==> src/rtl/pwm_seq_pkg.sv <==
// pwm_seq_pkg: shared widths and state encoding for the duty-level sequencer
package pwm_seq_pkg;
  localparam int LEVEL_W = 4;
  localparam int TIMER_W = 8;
  typedef enum logic [1:0] {HOME, IDLE, PULSE, GAP} state_t;
endpackage

==> src/rtl/pwm_seq_timer.sv <==
// pwm_seq_timer: loadable down-counter that holds at zero and flags done there
module pwm_seq_timer
  import pwm_seq_pkg::*;
(
  input  logic               clk,
  input  logic               reset,
  input  logic               load,
  input  logic [TIMER_W-1:0] load_val,
  output logic               done
);
  logic [TIMER_W-1:0] cnt;
  always_ff @(posedge clk or posedge reset)
    if (reset) cnt <= '0;
    else cnt <= load ? load_val : (done ? cnt : cnt - 1'b1);
  assign done = cnt == '0;
endmodule

==> src/rtl/pwm_seq.sv <==
// pwm_seq: steps the PWM duty to a requested level with spaced inc/dec pulses; define PWM_SEQ_HOME_EN to home to level 0 after reset
module pwm_seq
  import pwm_seq_pkg::*;
#(
  parameter int MAX_LEVEL  = 10,
  parameter int INIT_LEVEL = 5,
  parameter int PULSE_W    = 2,
  parameter int GAP_W      = 4
) (
  input  logic               clk,
  input  logic               reset,
  input  logic [LEVEL_W-1:0] tgt_level,
  input  logic               tgt_valid,
  output logic               tgt_ready,
  output logic               inc_o,
  output logic               dec_o,
  output logic [LEVEL_W-1:0] level,
  output logic               busy
);
  localparam logic [LEVEL_W-1:0] MAX_L = LEVEL_W'(MAX_LEVEL);
  localparam logic [TIMER_W-1:0] PULSE_LD = TIMER_W'(PULSE_W - 1);
  localparam logic [TIMER_W-1:0] GAP_LD = TIMER_W'(GAP_W - 1);
`ifdef PWM_SEQ_HOME_EN
  localparam state_t RST_STATE = HOME;
  localparam logic [LEVEL_W-1:0] RST_LEVEL = '0;
`else
  localparam state_t RST_STATE = IDLE;
  localparam logic [LEVEL_W-1:0] RST_LEVEL = LEVEL_W'(INIT_LEVEL);
`endif
  state_t state, state_n;
  logic [LEVEL_W-1:0] target, target_n, level_n, sat;
  logic dir, dir_n, load, done, homing;
  logic [TIMER_W-1:0] load_val;
  pwm_seq_timer u_timer (
    .clk(clk), .reset(reset), .load(load), .load_val(load_val), .done(done)
  );
`ifdef PWM_SEQ_HOME_EN
  logic [LEVEL_W-1:0] home_left, home_n;
  always_comb home_n = state == HOME ? MAX_L :
                       (state == PULSE && done && homing) ? home_left - 1'b1 : home_left;
  always_ff @(posedge clk or posedge reset)
    if (reset) home_left <= '0;
    else home_left <= home_n;
  assign homing = home_left != '0;
`else
  assign homing = 1'b0;
`endif
  assign sat = tgt_level > MAX_L ? MAX_L : tgt_level;
  assign tgt_ready = state == IDLE;
  assign busy = state != IDLE;
  always_comb begin
    state_n  = state;
    dir_n    = dir;
    level_n  = level;
    target_n = target;
    load     = 1'b0;
    load_val = PULSE_LD;
    case (state)
      HOME: begin
        state_n = PULSE;
        dir_n   = 1'b0;
        load    = 1'b1;
      end
      IDLE: if (tgt_valid) begin
        target_n = sat;
        if (sat != level) begin
          state_n = PULSE;
          dir_n   = sat > level;
          load    = 1'b1;
        end
      end
      PULSE: if (done) begin
        level_n  = dir ? (level < MAX_L ? level + 1'b1 : level) : (level != '0 ? level - 1'b1 : level);
        state_n  = GAP;
        load     = 1'b1;
        load_val = GAP_LD;
      end
      GAP: if (done) begin
        state_n = (homing || level != target) ? PULSE : IDLE;
        dir_n   = homing ? 1'b0 : target > level;
        load    = state_n == PULSE;
      end
      default: state_n = RST_STATE;
    endcase
  end
  always_ff @(posedge clk or posedge reset)
    if (reset) begin
      state  <= RST_STATE;
      level  <= RST_LEVEL;
      target <= RST_LEVEL;
      dir    <= 1'b0;
      inc_o  <= 1'b0;
      dec_o  <= 1'b0;
    end else begin
      state  <= state_n;
      level  <= level_n;
      target <= target_n;
      dir    <= dir_n;
      inc_o  <= state_n == PULSE && dir_n;
      dec_o  <= state_n == PULSE && !dir_n;
    end
endmodule

==> config.mk <==
export PLATFORM = ihp-sg13g2
export DESIGN_NAME = pwm_seq
export DESIGN_NICKNAME = d
export VERILOG_FILES = /design/src/rtl/pwm_seq_pkg.sv /design/src/rtl/pwm_seq_timer.sv /design/src/rtl/pwm_seq.sv
export SDC_FILE = /design/constraint.sdc
export NUM_CORES = 1
export LEC_CHECK = 0
export ABC_AREA = 0
export BUFFER_PORTS_ARGS = -buffer_cell sg13g2_buf_2
export CAP_MARGIN = 15
export CORE_AREA = 30 30 93 96
export CTS_CLUSTER_SIZE = 8
export DETAILED_ROUTE_END_ITERATION = 10
export DIE_AREA = 0 0 123 126
export PLACE_DENSITY = 0.83
export RECOVER_POWER = 25
export SLEW_MARGIN = 20
export SYNTH_ARGS = -nofsm -noshare
export SYNTH_HDL_FRONTEND = slang
export SYNTH_SLANG_ARGS = --single-unit
export TNS_END_PERCENT = 1
==> constraint.sdc <==
create_clock -name clk -period 3.6 [get_ports clk]
set_input_delay 0.36 -clock clk [delete_from_list [all_inputs] [get_ports clk]]
set_output_delay 0.36 -clock clk [all_outputs]
set_load 0.02 [all_outputs]
## Yosys cells after proc, flatten, opt, wreduce, memory -nomap -nowiden

Index checks and enable logic that the tools add are counted.

- Output and inout port bits: 8
- Register bits: 21
- Logic and storage cells: 56
- Bits of input ports: 7

- Reduce and logical (&&, ||, !) cells: 9
- Mux-type cells: 23
- Magnitude comparators: 4
- Equality and inequality tests: 10
- Add/sub/neg operators: 3

Operator list:

| operator | count |
|---|---|
| two-way mux 4 bit | 4 |
| two-way mux 8 bit | 2 |
| two-way mux 2 bit | 7 |
| equality test 2 bit, second input constant | 4 |
| greater-than comparator 4 bit | 2 |
| logical NOT 8 bit | 1 |
| != test 4 bit | 2 |
| case mux 2 bit (4 select lines) | 1 |
| subtractor 8 x 1 -> 8 bit, second input constant | 1 |
| two-way mux 1 bit | 7 |
| adder 4 x 1 -> 4 bit, second input constant | 1 |
| greater-than comparator 4 bit, second input constant | 1 |
| less-than comparator 4 bit, second input constant | 1 |
| != test 2 x 1 -> 1 bit, second input constant | 2 |
| case mux 1 bit (4 select lines) | 1 |
| AND reduction 4 bit | 1 |
| nonzero test 4 bit | 1 |
| subtractor 4 x 1 -> 4 bit, second input constant | 1 |
| case mux 1 bit (3 select lines) | 1 |
| equality test 2 x 1 -> 1 bit, second input constant | 1 |
| logical AND 1 bit | 2 |
| logical NOT 2 bit | 1 |
| != test 2 bit, second input constant | 1 |
| AND reduction 2 bit | 1 |
| 2 further kinds | 2 |

## Longest topological paths before layout

Gate-level depths: netlist of run 1.

- Depth after elaboration: 8
- Depth in mapped cells: 7
- Mapped depth without buffers: 7

## Cells and area by module

From an unflattened synthesis of run 1, not the netlist that was laid out.

- Cells, all modules: 182
- Area, all modules: 2601.7 um^2

Modules (own cells, without submodules):

| module | times used | area an instance (um^2) | cells each | sequential area each (um^2) |
|---|---|---|---|---|
| pwm_seq | 1 | 1739.9 | 126 | 636.9 |
| pwm_seq_timer | 1 | 861.8 | 56 | 391.9 |

## Worst setup path before layout of run 1

OpenSTA, ideal clock, no wires.

- Kind: input port to flip-flop
- Start point: input port tgt_level[3]
- End point: register u_timer.cnt[1]
- Data arrival time: 1107 ps
- Data required time: 3475 ps
- Setup slack: 2368 ps
- Setup time: 125 ps
- Path buffers: 1
- Stages on the path: 6
- Path through: buf_4 a21oi_1 a221oi_1 o21ai_1 a21oi_2 o21ai_1

- Cells in the longest elaborated chain, start to end: 7
- Elaborated cells on any way between the ends: 8
- Classes of those cells: 1 x order compare; 2 x eq/ne; 5 x mux

Ends and longest elaborated chain:

| item | line | text |
|---|---|---|
| start, declared | pwm_seq.sv:12 | `input logic [LEVEL_W-1:0] tgt_level,` |
| greater-than comparator 4 bit | pwm_seq.sv:48 | `assign sat = tgt_level > MAX_L ? MAX_L : tgt_level;` |
| two-way mux 4 bit * | pwm_seq.sv:48 |  |
| != test 4 bit * | pwm_seq.sv:66 | `if (sat != level) begin` |
| two-way mux 1 bit * | pwm_seq.sv:66 |  |
| two-way mux 1 bit * | pwm_seq.sv:64 | `IDLE: if (tgt_valid) begin` |
| case mux 1 bit (4 select lines) * | pwm_seq.sv:58 | `case (state)` |
| != test 2 bit (no source line) or two-way mux 8 bit (tied branches) | n/a |  |
| end signal, assigned | pwm_seq_timer.sv:14 | `else cnt <= load ? load_val : (done ? cnt : cnt - 1'b1);` |
| end, declared | pwm_seq_timer.sv:11 | `logic [TIMER_W-1:0] cnt;` |

Every way passes the cells marked *; elsewhere a longest branch is shown, timed or not.
A chain may end at the register's enable or synchronous reset.

## Final worst setup path of run 1

- Start point: register level[1]
- End point: register u_timer.cnt[1]

- Cells in the longest elaborated chain, start to end: 6
- Elaborated cells on any way between the ends: 10
- Classes of those cells: 4 x eq/ne; 6 x mux

Ends and longest elaborated chain:

| item | line | text |
|---|---|---|
| start, declared | pwm_seq.sv:17 | `output logic [LEVEL_W-1:0] level,` |
| start signal, assigned | pwm_seq.sv:96 | `level <= level_n;` |
| != test 4 bit | pwm_seq.sv:79 | `state_n = (homing \|\| level != target) ? PULSE : IDLE;` |
| two-way mux 2 bit | pwm_seq.sv:79 |  |
| equality test 2 bit | pwm_seq.sv:81 | `load = state_n == PULSE;` |
| two-way mux 1 bit | pwm_seq.sv:78 | `GAP: if (done) begin` |
| case mux 1 bit (4 select lines) * | pwm_seq.sv:58 |  |
| != test 2 bit (no source line) or two-way mux 8 bit (tied branches) | n/a |  |

Marks and branches as above.

==> run metrics, run 1 <==
Post-DP HPWL 3360 um; clock network latency to the later pin of the worst-skew pair 0.21 ns; PwrDens 357 nW/um2; Static Leak 103 nW; vias post-DR 1117; post-CTS sizing 0; final WL 4330 um; # IOs 15; Post-CTS Hold Buffers 0; largest net degree at the start of global routing 9; fin crit share 41.0%; FF+latch count, synth 21; worst slack at placement 2.06 ns; die area 15500 um2; Layout area overhead 6.99%; part of the power in the clock network 9.4%; initial drt markers 88; most common cell in the synthesized netlist dfrbpq_1; top fanout value on the critical path 7; DR pass1 iterations 4; HP Class reg2reg; setup violators final 0; GR Overflow Total 0; CP max-delay cell a221oi_1; Die Wd 123 um; CP Data Arrival Time 1.56 ns; Synth top cells by count dfrbpq_1, o21ai_1, nor3_1, inv_1, nor2b_1; Max VDD drop 2.62 mV; worst setup margin 2.12 ns; # diodes 0; fill cell total of the finished layout 233; first-pass GRT wire length 6720 um; CP required 3.69 ns; crit-path cells buf_1 > xor2_1 > o21ai_1 > a221oi_1 > o21ai_1 > a21oi_2 > o21ai_1; run status finished clean; max cap viols 0; CTS Buf Count 5; sequential fraction of the synthesis area 44.1%; Rel. slew slack 88.2%; initial antenna violation count 0; Syn Area/Cell 15.6 um2; Peak Freq 0.677 GHz; Switching Fraction 32.0%; row count 17; Post-Synthesis Cells 150; routed len/inst 24.7 um; H-tree depth 2; CP Launch Type register; Hold Vio Cnt, Final 0; Metal3 routed WL 1740 um; Reg power frac 55.3%; Gate power share 35.3%; Sw Pwr 0.285 mW; antenna-violating nets left 0; RSZ-0062 raised after global routing no; syn_nets 157; Slew Viols, Final 0; root buffer cell buf_2; number of global-route vias before repair 1098; # nets final 181; Cell variety after synth 28; slowest stage delay, CP 0.29 ns; TritonCTS clock tree built; ys flop type dfrbpq_1; post-DR vias/cell 6.38; final setup TNS 0 ns; post-layout util 62.3%; CTS clock-pin slew for the worst setup and hold paths 0.07 ns; # Post-CTS Setup Buffers 0; gr usage total 3.87%; TAP cells 0; WL Metal4 154 um; Worst Max-Slew Pin Slew 0.296 ns; ratio of cells with drive above 1 in the final layout 12.6%; RePlAce Congestion 0.496; P_int 0.606 mW; CORE AREA 4010 um2; # clock sinks 21; max-fanout violation count 0; crit end category register; die height 126 um; CP most frequent cell o21ai_1; DRC Markers 0; Initial Util 58.2%; Clock Path Buffers 2; worst setup path class reg2reg; top post-synthesis cells by area dfrbpq_1, o21ai_1, nor3_1; Routed Metal2 length 2430 um; Post-Route Skew 0.0111 ns; Synth area leader dfrbpq_1; Period minus WS final 1.48 ns; Synth Warn # 1; top cell type's share of synthesized area 44.1%; Mapped Area 2340 um2; Port Buf Inserts 14
-- metrics by stage --
| step | total power, mW | hold slack [ns] | std cells | area [um2] |
|---|---|---|---|---|
| 2_1_floorplan | 0.738 | 0.255 | 150 | 2340 |
| 3_3_place_gp | 0.791 | 0.265 | 167 | 2440 |
| 3_5_place_dp | 0.811 | 0.266 | 167 | 2440 |
| 4_1_cts | 0.895 | 0.286 | 175 | 2500 |
| 5_1_grt | 0.942 | 0.303 | 175 | 2500 |
| 6_report | 0.891 | 0.286 | 175 | 2500 |
-- worst paths after layout --
check	depth (start not counted)	end	from	slack, ns
max	7	u_timer.cnt[1]	level[1]	2.12
min	2	u_timer.cnt[7]	u_timer.cnt[7]	0.29
max reg2reg	7	u_timer.cnt[1]	level[1]	2.12
min reg2reg	2	u_timer.cnt[7]	u_timer.cnt[7]	0.29
max in group asynchronous	5	u_timer.cnt[2]	reset	2.47
min in group asynchronous	2	level[1]	reset	0.44
-- layer usage --
layer	track usage [%]	up-vias	share of wire, %
Metal1	-	578	-
Metal3	5.61	21	40
Metal2	10.5	518	56
Metal4	0	0	3.6
Metal5	0	-	0
-- cell families after synthesis --
| family | Yosys count | synth area share, % |
|---|---|---|
| muxes | 2 | 1.55 |
| DFF | 21 | 44.1 |
| AOI/OAI and AO/OA | 35 | 15.2 |
| xor gates and xnor gates | 14 | 8.70 |
| and+or+nand+nor | 62 | 24.3 |
| buffers and inverters | 16 | 6.14 |
-- area by class of cell --
| type | instances | area [um2] | share of cell area [%] |
|---|---|---|---|
| multi-input cells | 113 | 1160 | 46.6 |
| flip-flops and latches | 21 | 1030 | 41.2 |
| repair buffers | 23 | 191 | 7.63 |
| inverters | 10 | 54.4 | 2.18 |
| clock buffers | 5 | 45.4 | 1.82 |
| clock inverters | 3 | 16.3 | 0.654 |
-- registers in the layout (all words and copies together), names as in the netlist --
register,count
level,4
target,4
state,2
dec_o,1
u_timer.cnt,8
inc_o,1
dir,1
-- placed cells by master (no fill, tap or decap), types with 2 or more instances in the layout --
cell type / instances
xnor2_1: 6
a21oi_1: 9
or2_1: 3
nand2b_1: 7
a221oi_1: 2
mux2_1: 2
nand2_1: 7
nand3_1: 2
buf_1: 10
dfrbpq_1: 21
inv_1: 13
nor3_1: 14
xor2_1: 8
a21o_1: 2
and2_1: 4
o21ai_1: 15
nor2b_1: 10
nor4_1: 2
a22oi_1: 5
buf_2: 18
a21oi_2: 2
nor2_1: 8
-- power groups by stage --
stage               clock network [mW]  logic, mW  registers, mW
floorplan                            0      0.248          0.490
detailed placement                   0      0.312          0.499
finish                          0.0840      0.315          0.492
CTS                             0.0850      0.317          0.493
global placement                     0      0.298          0.493
global route                    0.0923      0.349          0.501
-- worst max-delay path: cells and delay by family, from the launching register on --
family,cells,cell delay [ns]
xor gates and xnor gates,1,0.14
DFF,1,0.25
AOI/OAI and AO/OA,5,0.79
buffers and inverters,1,0.18
Power figures use the tool's default switching activity.
==> run 2: changes to the inputs <==
Settings changed: CORE_AREA 30 30 93 96 to not set, CORE_MARGIN set to 30, CORE_UTILIZATION set to 52, DIE_AREA 0 0 123 126 to not set, PLACE_DENSITY 0.83 to 0.76.
Clock period 3.6 ns to 1.25 ns, I/O delays scaled along.
==> run metrics, run 2 (same netlist as run 1, synthesis figures left out) <==
run status finished clean; initial antenna violation count 0 (unchanged); Peak Freq 0.802 GHz (+18%); ratio of cells with drive above 1 in the final layout 16.8% (+4.3 points); antenna-violating nets left 0 (unchanged); Post-CTS Hold Buffers 0 (unchanged); number of global-route vias before repair 1118 (+1.8%); Rel. slew slack 91.1% (+2.9 points); final WL 4290 um (-0.74%); register area 1040 um2 (+0.71%); CORE AREA 4290 um2 (+6.9%); fin crit share 99.8% (+59 points); die height 127 um (+0.80%); area occupied by multi-input gates 1180 um2 (+1.6%); # diodes 0 (unchanged); Die Wd 127 um (+3.3%); row count 17 (unchanged); Critical Path Source level[1]; r2r worst-path depth 7 (unchanged); leading registers by flop count u_timer.cnt x8, level x4, target x4; Max VDD drop 6.83 mV (+160%); worst slack at placement -0.0302 ns (-2.09 ns); PwrDens 1020 nW/um2 (+190%); commonest non-fill, non-tap cell in the layout buf_2; r2r endpoint dec_o; CTS clock-pin slew for the worst setup and hold paths 0.07 ns (about the same); post-DR vias/cell 6.22 (-2.6%); die area 16100 um2 (+4.1%); worst setup margin 0.00237 ns (-2.12 ns); H-tree depth 2 (unchanged); vias post-DR 1144 (+2.4%); Period minus WS final 1.25 ns (-0.228 ns); RePlAce Congestion 0.463 (-6.7%); # IOs 15 (unchanged); max cap viols 0 (unchanged); initial drt markers 90 (+2.3%); Post-Route Skew 0.00618 ns (-0.00488 ns); CP Data Arrival Time 1.33 ns (-0.23 ns); Port Buf Inserts 14 (unchanged); RSZ-0062 raised after global routing yes; worst setup path class reg2reg; routed len/inst 23.3 um (-5.6%); DRC Markers 0 (unchanged); TritonCTS clock tree built; CTS Buf Count 5 (unchanged); TAP cells 0 (unchanged); min-delay src tgt_level[3]; DR pass1 iterations 4 (unchanged); Worst Max-Slew Pin Slew 0.223 ns (-0.0733 ns); # nets final 190 (+5.0%); Hold Vio Cnt, Final 0 (unchanged); HP Class in2reg; worst hold endpoint target[2]; largest net degree at the start of global routing 9 (unchanged); largest reg by FF count u_timer.cnt; CP Launch Type register; Initial Util 54.5% (-3.8 points); GR Overflow Total 0 (unchanged); # clock sinks 21 (unchanged); Post-DP HPWL 3370 um (+0.26%); fill cell total of the finished layout 241 (+3.4%); Static Leak 116 nW (+13%); reg2reg start level[1]; top fanout value on the critical path 5 (-2); Layout area overhead 11.7%; commonest non-fill, non-tap cells in the layout buf_2, dfrbpq_1, buf_1; clock network latency to the later pin of the worst-skew pair 0.20 ns (about the same); Slew Viols, Final 0 (unchanged); gr usage total 3.73% (-0.14 points); max-fanout violation count 0 (unchanged); CP required 1.33 ns (-2.36 ns); setup violators final 0 (unchanged); final setup TNS 0 ns (unchanged); reg-to-reg slack, setup 0.002 ns (-2.12 ns); max reg flops 8 (unchanged); first-pass GRT wire length 6800 um (+1.2%); root buffer cell buf_2; hold depth 3 (+1); Clock Path Buffers 2 (unchanged); crit end category register
## run 2: changes by cell type in the layout (fill, tap and decap cells not counted), sizes merged
cell / change
buf: +9
## run 2: how the worst max path moves through the flow
| stage | to | slack, ns | cells after the start |
|---|---|---|---|
| 2_1_floorplan | dec_o | 0.06 | 7 |
| 5_1_grt | dec_o | -0.06 | 7 |
| 6_report | dec_o | 0.002 | 7 |
| 4_1_cts | u_timer.cnt[3] | 0.003 | 6 |
| 3_5_place_dp | dec_o | -0.03 | 7 |
| 3_3_place_gp | level[1] | 0.05 | 6 |
## run 2: repair_timing
action,4_1_cts,5_1_grt
pin swaps,1,11
gates cloned,0,0
endpoints found under the setup margin,8,15
gates resized for setup,2,8
setup buffers,1,2
## run 2: critical path, cell delays in order (launching register included)
cell      delay (ns)
dfrbpq_2        0.24
xor2_1          0.12
o21ai_1         0.07
a221oi_1        0.21
buf_2           0.14
nor3_1          0.04
o21ai_1         0.16
and3_1          0.16
## run 2: stage by stage
step	cell area, um2	util, %	total power [mW]	hold slack (ns)	cells
CTS	2550	59.6	2.60	0.160	182
global placement	2480	57.9	2.30	0.272	173
floorplan	2340	-	2.13	0.255	150
finish	2610	60.9	2.66	0.167	184
detailed placement	2480	57.9	2.36	0.277	173
global route	2610	60.9	2.80	0.152	184
## run 2: report_power, final
part	total, mW	internal [mW]	switching, mW
registers	1.43	1.26	0.170
clock network	0.243	0.0874	0.156
logic	0.983	0.468	0.515
total	2.66	1.82	0.840
## run 2: final cells by class
type | count | area share [%]
Multi-Input combinational cell | 113 | 45.3
Sequential cell | 21 | 39.7
Timing Repair Buffer | 32 | 10.6
Inverter | 10 | 2.09
Clock buffer | 5 | 1.74
Clock inverter | 3 | 0.626
## run 2: metal layers
| layer | GRT usage [%] | vias up | routed length [um] |
|---|---|---|---|
| Metal5 | 0 | - | 10 |
| Metal4 | 0 | 2 | 195 |
| Metal3 | 5.06 | 41 | 1530 |
| Metal2 | 10.5 | 507 | 2560 |
| Metal1 | - | 594 | - |
